### config.mk
export PLATFORM = asap7
export DESIGN_NAME = data_mem_ctrl
export DESIGN_NICKNAME = d
export VERILOG_FILES = /design/src/rtl/data_mem_ctrl_pkg.sv /design/src/rtl/data_mem_ctrl.sv
export SDC_FILE = /design/constraint.sdc
export NUM_CORES = 1
export LEC_CHECK = 0
export ABC_AREA = 1
export BUFFER_PORTS_ARGS = -buffer_cell BUFx2_ASAP7_75t_R
export CORE_MARGIN = 0.5
export CORE_UTILIZATION = 51
export CORNER = TC
export CTS_CLUSTER_DIAMETER = 50
export DETAILED_ROUTE_END_ITERATION = 8
export PLACE_DENSITY_LB_ADDON = 0.15
export SLEW_MARGIN = 20
export SYNTH_ARGS = -nofsm -noshare
export SYNTH_HDL_FRONTEND = slang
export SYNTH_SLANG_ARGS = --single-unit
### constraint.sdc
# times in ps, capacitances in fF
create_clock -name clk -period 380 [get_ports clk]
set_clock_uncertainty 15 [all_clocks]
set_input_delay 38 -clock clk [delete_from_list [all_inputs] [get_ports clk]]
set_output_delay 38 -clock clk [all_outputs]
set_load 1 [all_outputs]
### src/rtl/data_mem_ctrl_pkg.sv
// Shared definitions for the data memory controller: default widths,
// memory depth and the controller state encoding.
package data_mem_ctrl_pkg;

    localparam int DEF_DATA_W = 16;
    localparam int DEF_ADDR_W = 3;
    localparam int DEF_LEN_W  = 3;
    localparam int MEM_DEPTH  = 1 << DEF_ADDR_W;

    typedef enum logic [2:0] {
        IDLE     = 3'd0,
        WR_WAIT  = 3'd1,
        WR_DRIVE = 3'd2,
        RD_DRIVE = 3'd3,
        RD_HOLD  = 3'd4,
        DONE     = 3'd5
    } state_t;

endpackage

### src/rtl/data_mem_ctrl.sv
// Initiator-side controller for the 8x16 data memory. Accepts single or
// burst load/store requests, sequences one memory strobe per word and
// returns load data on a registered valid/ready stream.
//
// Handshakes: a transfer happens on a rising edge where valid and ready
// are both high. req_ready, wr_ready and rd_valid are decoded from state
// only, so a producer may hold valid high for as long as it likes and a
// consumer may hold ready low indefinitely; nothing times out.
module data_mem_ctrl
    import data_mem_ctrl_pkg::*;
#(
    parameter int DATA_W = DEF_DATA_W,
    parameter int ADDR_W = DEF_ADDR_W,
    parameter int LEN_W  = DEF_LEN_W
) (
    input  logic              clk,
    input  logic              rst,
    input  logic              req_valid,
    output logic              req_ready,
    input  logic              req_write,
    input  logic [ADDR_W-1:0] req_addr,
    input  logic [LEN_W-1:0]  req_len,
    input  logic              wr_valid,
    output logic              wr_ready,
    input  logic [DATA_W-1:0] wr_data,
    output logic              rd_valid,
    input  logic              rd_ready,
    output logic [DATA_W-1:0] rd_data,
    output logic              busy,
    output logic              done,
    output logic              sig_mem_write,
    output logic              sig_mem_read,
    output logic [ADDR_W-1:0] mem_addr,
    output logic [DATA_W-1:0] mem_write_data,
    input  logic [DATA_W-1:0] mem_read_data,
    output logic [2:0]        dbg_state
);

    state_t              r_state;
    state_t              w_next_state;
    logic [ADDR_W-1:0]   r_cur_addr;
    logic [LEN_W-1:0]    r_count;
    logic [DATA_W-1:0]   r_wdata;
    logic [DATA_W-1:0]   r_rd_data;
    logic                w_last;

    // Last word of the burst when the remaining-count register hits zero.
    assign w_last = (r_count == '0);

    // State register; reset aborts any burst in flight.
    always_ff @(posedge clk) begin
        if (rst) begin
            r_state <= IDLE;
        end else begin
            r_state <= w_next_state;
        end
    end

    // Next-state decode.
    always_comb begin
        w_next_state = r_state;
        case (r_state)
            IDLE:     if (req_valid) w_next_state = req_write ? WR_WAIT : RD_DRIVE;
            WR_WAIT:  if (wr_valid)  w_next_state = WR_DRIVE;
            WR_DRIVE: w_next_state = w_last ? DONE : WR_WAIT;
            RD_DRIVE: w_next_state = RD_HOLD;
            RD_HOLD:  if (rd_ready)  w_next_state = w_last ? DONE : RD_DRIVE;
            DONE:     w_next_state = IDLE;
            default:  w_next_state = IDLE;
        endcase
    end

    // Address/count, store-data and load-data registers; the address wraps
    // naturally at ADDR_W bits, so bursts past the top restart at word 0.
    always_ff @(posedge clk) begin
        if (rst) begin
            r_cur_addr <= '0;
            r_count    <= '0;
            r_wdata    <= '0;
            r_rd_data  <= '0;
        end else begin
            case (r_state)
                IDLE: begin
                    if (req_valid) begin
                        r_cur_addr <= req_addr;
                        r_count    <= req_len;
                    end
                end
                WR_WAIT: begin
                    if (wr_valid) r_wdata <= wr_data;
                end
                WR_DRIVE: begin
                    if (!w_last) begin
                        r_cur_addr <= r_cur_addr + ADDR_W'(1);
                        r_count    <= r_count - LEN_W'(1);
                    end
                end
                RD_DRIVE: begin
                    r_rd_data <= mem_read_data;
                end
                RD_HOLD: begin
                    if (rd_ready && !w_last) begin
                        r_cur_addr <= r_cur_addr + ADDR_W'(1);
                        r_count    <= r_count - LEN_W'(1);
                    end
                end
                default: begin
                end
            endcase
        end
    end

    // Moore output decode: strobes and handshake flags depend on state only,
    // apart from req_ready which is also held low while reset is asserted.
    always_comb begin
        req_ready     = 1'b0;
        wr_ready      = 1'b0;
        rd_valid      = 1'b0;
        done          = 1'b0;
        sig_mem_write = 1'b0;
        sig_mem_read  = 1'b0;
        busy          = (r_state != IDLE);
        case (r_state)
            IDLE:     req_ready     = !rst;
            WR_WAIT:  wr_ready      = 1'b1;
            WR_DRIVE: sig_mem_write = 1'b1;
            RD_DRIVE: sig_mem_read  = 1'b1;
            RD_HOLD:  rd_valid      = 1'b1;
            DONE:     done          = 1'b1;
            default: begin
            end
        endcase
    end

    assign mem_addr       = r_cur_addr;
    assign mem_write_data = r_wdata;
    assign rd_data        = r_rd_data;
    assign dbg_state      = r_state;

endmodule

### asap7_excerpts/config.mk
# From asap7/config.mk (excerpt)
# The design's config.mk overrides what is set with ?=.
export DONT_USE_CELLS          = *x1p*_ASAP7* *xp*_ASAP7*
export DONT_USE_CELLS          += SDF* ICG*
export PLACE_DENSITY ?= 0.60
export MIN_ROUTING_LAYER       ?= M2
export MIN_CLK_ROUTING_LAYER   ?= M4
export MAX_ROUTING_LAYER       ?= M7
### asap7_excerpts/tech.lef
# From asap7/lef/asap7_tech_1x_201209.lef (excerpt)
LAYER M2
  TYPE ROUTING ;
  DIRECTION HORIZONTAL ;
  WIDTH 0.018 ;
  PITCH 0.045 0.036 ;
END M2
LAYER M3
  TYPE ROUTING ;
  DIRECTION VERTICAL ;
  PITCH 0.036 ;
  WIDTH 0.018 ;
END M3
LAYER M4
  TYPE ROUTING ;
  DIRECTION HORIZONTAL ;
  PITCH 0.048 ;
  WIDTH 0.024 ;
END M4
LAYER M5
  TYPE ROUTING ;
  DIRECTION VERTICAL ;
  PITCH 0.048 ;
  WIDTH 0.024 ;
END M5
LAYER M6
  TYPE ROUTING ;
  DIRECTION HORIZONTAL ;
  PITCH 0.064 ;
  WIDTH 0.032 ;
END M6
LAYER M7
  TYPE ROUTING ;
  DIRECTION VERTICAL ;
  PITCH 0.064 ;
  WIDTH 0.032 ;
  TYPE ROUTING ;
  DIRECTION VERTICAL ;
END M7
# From asap7/lef/asap7sc7p5t_28_R_1x_220121a.lef (excerpt)
SITE asap7sc7p5t
  CLASS CORE ;
  SIZE 0.054 BY 0.270 ;
END asap7sc7p5t
### asap7_excerpts/setRC.tcl
# From asap7/setRC.tcl (excerpt)
# kohm/um and fF/um, for estimates until the routed wires are extracted.
set_layer_rc -layer M2 -resistance 4.62311E-02 -capacitance 1.84542E-01
set_layer_rc -layer M3 -resistance 3.63251E-02 -capacitance 1.53955E-01
set_layer_rc -layer M4 -resistance 2.03083E-02 -capacitance 1.89434E-01
set_layer_rc -layer M5 -resistance 1.93005E-02 -capacitance 1.71593E-01
set_layer_rc -layer M6 -resistance 1.18619E-02 -capacitance 1.76146E-01
set_layer_rc -layer M7 -resistance 1.25311E-02 -capacitance 1.47030E-01
set_wire_rc -signal -resistance 3.23151E-02 -capacitance 1.73323E-01
set_wire_rc -clock -resistance 5.13971E-02 -capacitance 1.44549E-01
### asap7_excerpts/cells.lib
/* Parts of the Liberty data used for synthesis and timing (excerpt, values as in the source). It
   holds, for a selection of cell families, the type with the most total area after synthesis of run
   1. It also covers part of the worst setup path after synthesis of run 1. Delay tables are given
   for some arcs of that path, cut to the rows and columns near its slews and loads. Further tables
   are examples, with their first few index points only. All files have the units and conditions of
   the first. Other cells, attributes and tables are omitted. */
/* asap7/lib/NLDM/asap7sc7p5t_INVBUF_RVT_TT_nldm_220122.lib.gz */
library (asap7sc7p5t_INVBUF_RVT_TT_nldm_211120) {
  delay_model : table_lookup;
  capacitive_load_unit (1,ff);
  leakage_power_unit : "1pW";
  time_unit : "1ps";
  voltage_unit : "1V";
  nom_temperature : 25;
  nom_voltage : 0.7;
  operating_conditions (PVT_0P7V_25C) {
    process : 1;
    temperature : 25;
    voltage : 0.7;
  }
  lu_table_template (delay_template_7x7_x1) {
    variable_1 : input_net_transition;
    variable_2 : total_output_net_capacitance;
  }
  cell (BUFx6f_ASAP7_75t_R) {
    area : 0.1458;
    pin (Y) {
      direction : output;
      function : "A";
      max_capacitance : 184.32;
      timing () {
        related_pin : "A";
        timing_sense : positive_unate;
        timing_type : combinational;
        cell_fall (delay_template_7x7_x1) {
          index_1 ("40, 80");
          index_2 ("5.76, 11.52, 23.04");
          values ( \
            "29.6023, 33.501, 40.2615", \
            "38.1133, 42.1747, 49.1103" \
          );
        }
      }
    }
    pin (A) {
      direction : input;
      capacitance : 1.20287;
    }
  }
  cell (INVx1_ASAP7_75t_R) {
    area : 0.04374;
    leakage_power () {
      value : 51.1588;
    }
    pin (Y) {
      direction : output;
      function : "!A";
      max_capacitance : 46.08;
    }
    pin (A) {
      direction : input;
      capacitance : 0.619928;
    }
  }
}
/* asap7/lib/NLDM/asap7sc7p5t_OA_RVT_TT_nldm_211120.lib.gz */
library (asap7sc7p5t_OA_RVT_TT_nldm_211120) {
  cell (OA211x2_ASAP7_75t_R) {
    area : 0.11664;
    leakage_power () {
      value : 158.446;
    }
    pin (Y) {
      direction : output;
      function : "(A1 * B * C) + (A2 * B * C)";
      max_capacitance : 92.16;
    }
    pin (A1) {
      direction : input;
      capacitance : 0.488092;
    }
    pin (A2) {
      direction : input;
      capacitance : 0.516908;
    }
    pin (B) {
      direction : input;
      capacitance : 0.393812;
    }
    pin (C) {
      direction : input;
      capacitance : 0.404454;
    }
  }
}
/* asap7/lib/NLDM/asap7sc7p5t_SEQ_RVT_TT_nldm_220123.lib */
library (asap7sc7p5t_SEQ_RVT_TT_nldm_220123) {
  lu_table_template (delay_template_7x7) {
    variable_1 : input_net_transition;
    variable_2 : total_output_net_capacitance;
  }
  power_lut_template (passive_power_template_7x1) {
    variable_1 : input_transition_time;
  }
  cell (DFFHQNx1_ASAP7_75t_R) {
    area : 0.2916;
    leakage_power () {
      value : 229.737;
    }
    pin (QN) {
      direction : output;
      function : "IQN";
      max_capacitance : 46.08;
      timing () {
        related_pin : "CLK";
        timing_sense : non_unate;
        timing_type : rising_edge;
        cell_fall (delay_template_7x7) {
          index_1 ("5, 10");
          index_2 ("5.76, 11.52, 23.04");
          values ( \
            "71.3712, 92.0028, 130.155", \
            "73.1098, 93.7363, 131.906" \
          );
        }
      }
    }
    pin (CLK) {
      direction : input;
      capacitance : 0.474736;
      internal_power () {
        when : "(!D * !QN)";
        fall_power (passive_power_template_7x1) {
          index_1 ("5, 10");
          values ( \
            "0.573837, 0.570405" \
          );
        }
      }
    }
    pin (D) {
      direction : input;
      capacitance : 0.558822;
    }
    ff (IQN,IQNN) {
      clocked_on : "CLK";
      next_state : "!D";
    }
  }
}
/* asap7/lib/NLDM/asap7sc7p5t_SIMPLE_RVT_TT_nldm_211120.lib.gz */
library (asap7sc7p5t_SIMPLE_RVT_TT_nldm_211120) {
  lu_table_template (delay_template_7x7_x1) {
    variable_1 : input_net_transition;
    variable_2 : total_output_net_capacitance;
  }
  cell (AND2x4_ASAP7_75t_R) {
    area : 0.1458;
    pin (Y) {
      direction : output;
      function : "(A * B)";
      max_capacitance : 184.32;
      timing () {
        related_pin : "B";
        timing_sense : positive_unate;
        timing_type : combinational;
        cell_fall (delay_template_7x7_x1) {
          index_1 ("20, 40");
          index_2 ("2.88, 5.76, 11.52");
          values ( \
            "23.5853, 26.6441, 31.7598", \
            "29.9107, 33.0329, 38.357" \
          );
        }
      }
    }
    pin (A) {
      direction : input;
      capacitance : 1.02282;
    }
    pin (B) {
      direction : input;
      capacitance : 0.986417;
    }
  }
  cell (NAND2x1_ASAP7_75t_R) {
    area : 0.08748;
    leakage_power () {
      value : 91.2355;
    }
    pin (Y) {
      direction : output;
      function : "(!A) + (!B)";
      max_capacitance : 46.08;
    }
    pin (A) {
      direction : input;
      capacitance : 0.990183;
    }
    pin (B) {
      direction : input;
      capacitance : 0.990331;
    }
  }
  cell (NAND2x2_ASAP7_75t_R) {
    area : 0.1458;
    pin (Y) {
      direction : output;
      function : "(!A) + (!B)";
      max_capacitance : 92.16;
      timing () {
        related_pin : "B";
        timing_sense : negative_unate;
        timing_type : combinational;
        cell_fall (delay_template_7x7_x1) {
          index_1 ("20, 40, 80, 160");
          index_2 ("5.76, 11.52");
          values ( \
            "17.8812, 26.0806", \
            "23.338, 32.9277", \
            "30.1308, 43.3229", \
            "38.7054, 56.6255" \
          );
        }
      }
    }
    pin (A) {
      direction : input;
      capacitance : 1.92205;
    }
    pin (B) {
      direction : input;
      capacitance : 2.03952;
    }
  }
  cell (NOR2x2_ASAP7_75t_R) {
    area : 0.1458;
    pin (Y) {
      direction : output;
      function : "(!A * !B)";
      max_capacitance : 92.16;
      timing () {
        related_pin : "A";
        timing_sense : negative_unate;
        timing_type : combinational;
        cell_rise (delay_template_7x7_x1) {
          index_1 ("5, 10");
          index_2 ("1.44, 2.88, 5.76");
          values ( \
            "9.42473, 12.3153, 18.0024", \
            "10.9319, 13.8412, 19.5567" \
          );
        }
      }
    }
    pin (A) {
      direction : input;
      capacitance : 1.93079;
    }
    pin (B) {
      direction : input;
      capacitance : 2.05083;
    }
  }
}
== Cells and area after synthesis of run 1, for the excerpt's cell types ==
Cells by type
  DFFHQNx1: number 41, area of all instances 11.956 µm²
  OA211x2: number 32, area of all instances 3.732 µm²
  NAND2x1: number 24, area of all instances 2.100 µm²
  INVx1: number 42, area of all instances 1.837 µm²
  NAND2x2: number 5, area of all instances 0.729 µm²
  AND2x4: number 3, area of all instances 0.437 µm²
  BUFx6f: number 3, area of all instances 0.437 µm²
  NOR2x2: number 3, area of all instances 0.437 µm²
  types not in the excerpt (21): number 79, area of all instances 9.200 µm²
  total: number 232, area of all instances 30.866 µm²

== Worst setup path after synthesis of run 1, arc by arc ==
OpenSTA, ideal clock, no wires.
Launch
  path kind: register to register
  clock arrival at the launching flip-flop: 0.0 ps
Arcs
  DFFHQNx1: pins CLK to QN, transitions rise to fall, input transition 0.0 ps, load 6.93 fF, cell delay 73.8 ps
  BUFx6f: pins A to Y, transitions fall to fall, input transition 60.4 ps, load 7.46 fF, cell delay 35.1 ps
  NAND2x2: pins B to Y, transitions fall to rise, input transition 15.0 ps, load 6.01 fF, cell delay 21.5 ps
  NOR3x1: pins A to Y, transitions rise to fall, input transition 45.4 ps, load 3.66 fF, cell delay 31.6 ps
  NOR3x2: pins A to Y, transitions fall to rise, input transition 35.0 ps, load 7.01 fF, cell delay 29.4 ps
  NAND2x2: pins B to Y, transitions rise to fall, input transition 42.6 ps, load 5.82 fF, cell delay 23.9 ps
  AND2x4: pins B to Y, transitions fall to fall, input transition 28.8 ps, load 1.93 fF, cell delay 25.4 ps
  NOR2x2: pins A to Y, transitions fall to rise, input transition 9.4 ps, load 0.56 fF, cell delay 9.0 ps
End of the path
  arrival time: 249.6 ps
  required time: 344.7 ps
  setup slack: 95.0 ps

==> results of run 1 <==
[worst reg2reg max path, stage by stage, from the launching register on]
cell and delay, ps:
DFFHQNx1 106, NAND3x2 57, NAND2x2 33, NAND2x2 34, NAND2x2 23, AND2x4 27
NOR2x2 9
[through the flow]
stage | setup WS (ps) | hold slack, ps | cell area [um2]
final | 19.7 | 6.82 | 39.9
after global routing | 7.13 | 3.18 | 39.9
after CTS | 19.5 | 0.298 | 39.8
after detailed placement | 66.1 | 50.3 | 37.8
after global placement | 70.4 | 49.9 | 37.8
after floorplan | 95.0 | 36.4 | 30.9
[per-layer routing]
layer | track usage, % | vias to the layer above
M7 | 0 | -
M6 | 0 | 0
M5 | 3.93 | 0
M4 | 3.39 | 52
M3 | 16.9 | 135
M2 | 21.1 | 1121
M1 | - | 958
[layout make-up]
type | instances | area (um2)
fill | 323 | 18.5
sequential | 41 | 12.0
tap | 56 | 1.63
inverter | 47 | 2.25
clock buffer | 6 | 0.569
multi-input combinational | 131 | 15.3
timing repair buffer | 111 | 8.14
clock inverter | 1 | 0.0729
[layout by cell type, fill, tap and decap left out]
master    Yosys  routed
OAI22x1       1       1
NOR3x2        2       2
NAND2x2       5       5
BUFx2         7     113
OAI21x1      13      13
INVx4         1       1
AO21x1        2       2
NAND3x1       6       6
NOR2x2        3       3
AND2x4        3       3
INVx8         1       1
OR3x1        16      16
NAND3x2       2       2
OA211x2      32      32
AOI21x1       5       5
AND2x2        2       2
INVx1        42      42
NAND2x1      24      24
AND3x1        3       3
BUFx3         1       3
DFFHQNx1     41      41
INVx2         3       3
INVx3         0       1
BUFx10        0       1
NOR3x1        1       1
XOR2x2        4       4
OR4x1         1       1
NOR2x1        6       6
[cells by family after synthesis]
family	Yosys count	share of synthesized area, %
buffers and inverters	60	11.9
AOI/OAI and AO/OA	53	19.9
DFF	41	38.7
xor gates and xnor gates	4	2.08
and+or+nand+nor	74	27.4
[worst max path at each step]
| stage | from | endpoint | slack, ps | cells past startpoint |
|---|---|---|---|---|
| 2_1_floorplan | dbg_state[0] | r_count[0] | 95 | 7 |
| 3_3_place_gp | dbg_state[2] | r_count[0] | 70 | 6 |
| 3_5_place_dp | dbg_state[2] | r_count[0] | 66 | 6 |
| 4_1_cts | dbg_state[0] | sig_mem_read | 19 | 3 |
| 5_1_grt | dbg_state[0] | sig_mem_read | 7 | 3 |
| 6_report | dbg_state[0] | sig_mem_read | 20 | 3 |
[power by group]
part           total [uW]  switching [uW]  internal [uW]  leakage, uW
registers             179            19.3            160      0.00912
logic                 176            92.0           83.7       0.0256
clock network        66.4            40.8           25.6     0.000725
[sequential cells by signal, summed over array words and instances (netlist names)]
signal          count
dbg_state           3
rd_data            16
r_count             3
mem_write_data     16
mem_addr            3
[timing repair]
item                                    CTS  global route
hold endpoints to repair                 22             1
setup buffers                             0             0
endpoints found under the setup margin    0             0
hold buffers                             19             1
==> impl_metrics.yaml, run 1 <==
yosys:
  ys_seq_area_share_pct: 38.7
  avgSynthCellArea_um2: 0.133
  yosysUniqueCellTypes: 29
  synth_top_cell_area_share_pct: 38.7
  yosysTopAreaCell: "DFFHQNx1"
  yosysMostFrequentCell: "INVx1"
  synth_nets: 276
  netlist_instances: 232
  ys_seq_elements: 41
  synth.top_cells.by_area: "DFFHQNx1 39%, OA211x2 12%, NAND2x1 6.8%"
  yosys_warnings: 1
  synth_flop_cell: "DFFHQNx1"
  syn_area_um2: 30.9
  netlist_top_cells_count: "42 x INVx1, 41 x DFFHQNx1, 32 x OA211x2"
  postSynth.asyncResetShare_pct: 0
worst_setup_path:
  cp.arrival_ps: 307
  cp_top_family: "flip-flops"
  cp-end-kind: "output pin"
  rrSetupSlack_ps: 64
  critPathLaunchType: "flop"
  path_max_fanout: 18
  crit_chain: "BUFx3 -> NOR2x1 -> BUFx2"
  critPathKind: "flop to output pin"
  timing.rr.end: "r_count[0]"
  max_stage_delay_ps: 96
  cp_slowest_cell: "DFFHQNx1"
  worst-path-buf-inv: 2
  reg2reg_from: "dbg_state[2]"
  required_ps: 327
  r2r_cells: 6
pwr:
  power_leakage_uw: 0.0355
  power_uw: 421
  peakVddDrop_mv: 2.30
  powerDensity_nw_per_um2: 10600
cells_and_area:
  fin_nets: 381
  final_core_utilization_pct: 68.3
  layout-drive-gt1-share_pct: 52.2
  finalNonFillerCells: 393
  area_delta_synth_final_pct: 29.1
  num_antenna_cells: 0
timing:
  tns_ps: 0
  worstMarginPinSlew_ps: 137
  rsz0062_at_grt: "no"
  slew_headroom_pct: 57.2
  maxSlewViolCount: 0
  setup_viol: 0
  finalHoldViolCount: 0
  timing.fmax_mhz: 2780
  period_needed_ps: 360
  timing.final.crit_share_pct: 94.8
clock_network:
  clk_latency_ps: 53
  cts_made_buffers: 5
  clockRootBuffer: "BUFx2"
  clk_pin_slew_ps: 37
  cts_resized: 0
  cts_tree: "done"
  cts_sinks: 41
  h-tree-depth: 2
  clockBufferDepth: 2
global_route:
  grt_pass1_wl_um: 927
  grt_pass1_vias: 2297
  grt-ovfl-total: 0
  grt_use_total_pct: 9.22
  grt_max_degree: 33
placed_design:
  portBuffers: 88
  place.gp.congestion: 0.511
  hpwl_um: 419
  dp_cells: 366
route:
  ant_nets: 0
  drtIter0Drc: 16
  vias: 2266
  drc: 0
  wl_m3_um: 247
  totalWireLength_um: 543
  routedWlPerCell_um: 1.38
  wl_m2_um: 212
  top_layer_used: "M5"
  m4_length_um: 50
  via_per_inst: 5.77
  drt-pass1-iter-count: 3
die:
  initial_core_util_pct: 52.9
  die_width_um: 8.78
  core_area_um2: 58.4
  die_h_um: 8.78
  die_area_um2: 77.1
  rows: 28
  ioPinCount: 89
hold_path:
  min_path_cells: 5
  min-delay-start: "req_len[0]"
  min_to: "r_count[0]"
  min_path_type: "primary input to flop"
run:
  maxCapViolCount: 0
run_status:
  status: "finished clean"
Power figures use the tool's default switching activity.
==> run 2: changes to the inputs <==
- CELL_PAD_IN_SITES_DETAIL_PLACEMENT: not set -> 1
- CELL_PAD_IN_SITES_GLOBAL_PLACEMENT: not set -> 2
- CORE_UTILIZATION: 51 -> 31
==> impl_metrics.yaml, run 2 (synthesis results as in run 1) <==
clock_network:
  cts_made_buffers: 5
  postCtsSetupBuffers: 0
  cts_tree: "done"
  cts_sinks: 41
  clk_pin_slew_ps: 41
  h-tree-depth: 2
  clockBufferDepth: 2
  clockRootBuffer: "BUFx2"
  clk_latency_ps: 55
worst_setup_path:
  reg2reg_from: "dbg_state[2]"
  required_ps: 327
  cp-end-kind: "output pin"
  worst-path-buf-inv: 1
  crit_cells: 3
  critPathKind: "flop to output pin"
  max_stage_delay_ps: 106
  cp_slowest_cell: "DFFHQNx1"
  cp.arrival_ps: 288
  timing.rr.end: "r_count[0]"
  path_max_fanout: 18
  critPathLaunchType: "flop"
  rrSetupSlack_ps: 62
  cp_top_family: "flip-flops"
  r2r_cells: 6
  crit_chain: "NAND2x1 -> NOR2x2 -> BUFx2"
die:
  die_h_um: 11.0
  core_area_um2: 96.6
  die_width_um: 11.0
  initial_core_util_pct: 32.0
  rows: 36
  die_area_um2: 121
  ioPinCount: 89
timing:
  maxSlewViolCount: 0
  tns_ps: 0
  whs_ps: 3.70
  period_needed_ps: 341
  rsz0062_at_grt: "no"
  setup_viol: 0
  timing.final.crit_share_pct: 89.8
  finalHoldViolCount: 0
  layout_setup_ws_ps: 38.6
  slew_headroom_pct: 54.4
  timing.fmax_mhz: 2930
  worstMarginPinSlew_ps: 146
cells_and_area:
  final_cell_mix: "114 x BUFx2, 42 x INVx1, 41 x DFFHQNx1"
  fillers: 655
  final_common_cell: "BUFx2"
  layout-drive-gt1-share_pct: 52.8
  fin_nets: 382
  area_delta_synth_final_pct: 32.2
  num_antenna_cells: 0
route:
  totalWireLength_um: 648
  routedWlPerCell_um: 1.58
  ant_nets: 0
  via_per_inst: 5.64
  vias: 2319
  drc: 0
  drt-pass1-iter-count: 2
  drtIter0Drc: 30
placed_design:
  hpwl_um: 477
  place.gp.congestion: 0.502
  dp_slack_ps: 64.9
  portBuffers: 88
global_route:
  grt_pass1_vias: 2404
  grt_use_total_pct: 6.83
  grt-ovfl-total: 0
  grt_pass1_wl_um: 1070
  grt_max_degree: 33
hold_path:
  min-delay-start: "req_len[2]"
  min_path_type: "primary input to flop"
  min_path_cells: 5
  min_to: "r_count[2]"
pwr:
  power_leakage_uw: 0.0362
  peakVddDrop_mv: 3.16
  powerDensity_nw_per_um2: 11000
run_status:
  status: "finished clean"
run:
  maxCapViolCount: 0
## run 2: layout make-up
class	count	area, um2	area share [%]
clock buffer	7	0.919	2.25
timing repair buffer	112	8.21	20.1
tap	72	2.10	5.14
multi-input combinational	131	15.3	37.5
sequential	41	12.0	29.3
clock inverter	1	0.0729	0.179
inverter	47	2.25	5.50
## run 2: worst min-delay path, delay by kind of cell
family	cells	cell delay [ps]
buf+inv	2	24
compound gates	2	23
simple gates	1	9
## run 2: what timing repair did
action,in CTS,in global routing
endpoints found under the setup margin,0,1
resized for setup,0,1
hold buffers,21,0
endpoints found under the hold margin,22,0
## run 2: worst max-delay path by stage
| stage | from | endpoint | slack, ps |
|---|---|---|---|
| after global routing | dbg_state[2] | sig_mem_read | 24 |
| after floorplan | dbg_state[0] | r_count[0] | 95 |
| after global placement | dbg_state[2] | r_count[0] | 69 |
| after CTS | dbg_state[0] | sig_mem_read | 8 |
| final | dbg_state[2] | sig_mem_read | 39 |
| after detailed placement | dbg_state[2] | r_count[1] | 65 |
## run 2: per-stage QoR
stage	power (uW)	util (%)	instance area, um2	instances
4_1_cts	454	42.2	40.8	411
3_3_place_gp	362	39.6	38.2	382
2_1_floorplan	325	-	30.9	232
6_report	449	42.3	40.8	411
3_5_place_dp	362	39.6	38.2	382
5_1_grt	467	42.3	40.8	411
## run 2: layer usage
layer | track usage, % | part of all wire (%) | wire, um
M2 | 15.6 | 44 | 282
M3 | 12.9 | 44 | 287
M4 | 2.58 | 6.8 | 44
M5 | 2.50 | 5.1 | 33
M6 | 0 | 0 | 0
M7 | 0 | 0 | 0
## run 2: power breakdown
part / internal [uW] / leakage [uW] / switching (uW)
logic: 84.3 / 0.0258 / 94.6
clock network: 45.3 / 0.00127 / 45.5
registers: 160 / 0.00912 / 19.4
==> run 3: changes to the inputs <==
- BUFFER_PORTS_ARGS: -buffer_cell BUFx2_ASAP7_75t_R -> -buffer_cell BUFx4_ASAP7_75t_R
==> impl_metrics.yaml, run 3 (synthesis results as in run 1) <==
pwr:
  power_leakage_uw: 0.0417
  power_uw: 442
  peakVddDrop_mv: 3.05
  powerDensity_nw_per_um2: 10300
timing:
  tns_ps: 0
  finalHoldViolCount: 0
  timing.fmax_mhz: 2830
  rsz0062_at_grt: "no"
  setup_viol: 0
  worstMarginPinSlew_ps: 142
  period_needed_ps: 354
  slew_headroom_pct: 55.7
  maxSlewViolCount: 0
  timing.final.crit_share_pct: 93.1
route:
  drc: 0
  wl_m3_um: 301
  vias: 2320
  drtIter0Drc: 58
  ant_nets: 0
  m4_length_um: 42
  drt-pass1-iter-count: 3
  via_per_inst: 5.64
  routedWlPerCell_um: 1.57
  wl_m2_um: 270
  totalWireLength_um: 647
clock_network:
  clockBufferDepth: 2
  clk_pin_slew_ps: 39
  cts_made_buffers: 5
  cts_sinks: 41
  clk_latency_ps: 54
  cts_resized: 0
  postCtsSetupBuffers: 0
  h-tree-depth: 2
  cts_tree: "done"
  clockRootBuffer: "BUFx2"
hold_path:
  min_path_cells: 5
  min_to: "r_count[2]"
  min-delay-start: "req_len[2]"
  min_path_type: "primary input to flop"
die:
  die_width_um: 11.0
  core_area_um2: 96.6
  ioPinCount: 89
  die_area_um2: 121
  initial_core_util_pct: 32.0
  rows: 36
  die_h_um: 11.0
worst_setup_path:
  worst-path-buf-inv: 2
  critPathKind: "flop to output pin"
  cp-end-kind: "output pin"
  path_max_fanout: 17
  rrSetupSlack_ps: 63
  timing.rr.end: "r_count[1]"
  cp_top_family: "flip-flops"
  cp_slowest_cell: "DFFHQNx1"
  reg2reg_from: "dbg_state[2]"
  required_ps: 327
  critPathLaunchType: "flop"
  max_stage_delay_ps: 99
  cp.arrival_ps: 301
  r2r_cells: 7
  crit_chain: "BUFx3 -> NOR2x1 -> BUFx4"
global_route:
  grt_use_total_pct: 6.61
  grt_pass1_vias: 2296
  grt-ovfl-total: 0
  grt_pass1_wl_um: 1040
  grt_max_degree: 33
cells_and_area:
  layout-drive-gt1-share_pct: 52.5
  num_antenna_cells: 0
  fin_nets: 383
  final_common_cell: "BUFx4"
  area_delta_synth_final_pct: 39.5
  final_cell_mix: "88 x BUFx4, 42 x INVx1, 41 x DFFHQNx1"
placed_design:
  place.gp.congestion: 0.504
  hpwl_um: 479
  portBuffers: 88
run:
  maxCapViolCount: 0
run_status:
  status: "finished clean"
-- run 3: metal layers --
metal / vias up / part of all wire (%) / global-route usage, %
M1: 963 / - / -
M2: 1186 / 42 / 15.3
M3: 117 / 47 / 12.4
M4: 54 / 6.5 / 2.32
M5: 0 / 5.1 / 2.36
M6: 0 / 0 / 0
M7: - / 0 / 0
-- run 3: timing repair --
item | in CTS | in global routing
hold buffers | 2 | 19
endpoints found under the hold margin | 6 | 20
endpoints found under the setup margin | 0 | 0
-- run 3: tightest hold or removal path, stage by stage --
cell,delay (ps)
BUFx4,22
INVx1,9
OAI21x1,9
OAI21x1,14
NOR2x2,9
-- run 3: final cells by class --
cell class / instances / area [um2]
Clock inverter: 1 / 0.0729
Inverter: 47 / 2.25
Fill cell: 659 / 53.5
Multi-Input combinational cell: 131 / 15.3
Tap cell: 72 / 2.10
Timing Repair Buffer: 113 / 10.9
Sequential cell: 41 / 12.0
Clock buffer: 6 / 0.569
-- run 3: worst max path at each step --
stage | startpoint | endpoint | cells past startpoint
finish | dbg_state[0] | sig_mem_read | 3
global route | dbg_state[0] | sig_mem_read | 3
CTS | dbg_state[0] | sig_mem_read | 3
detailed placement | dbg_state[2] | r_count[1] | 7
global placement | dbg_state[2] | r_count[0] | 7
floorplan | dbg_state[0] | r_count[0] | 7
-- run 3: where the power goes --
part / internal (uW) / switching [uW]
clock network: 25.6 / 42.0
registers: 160 / 19.5
logic: 101 / 93.9
-- run 3: metrics by stage --
stage,hold slack (ps),instances,utilization (%),setup slack [ps],area [um2]
after floorplan,36.4,232,-,95.0,30.9
after CTS,0.0805,392,43.1,20.5,41.7
after global routing,10.2,411,44.6,10.4,43.1
after detailed placement,51.5,383,42.3,63.5,40.9
final,12.3,411,44.6,26.1,43.1
after global placement,51.2,383,42.3,69.5,40.9
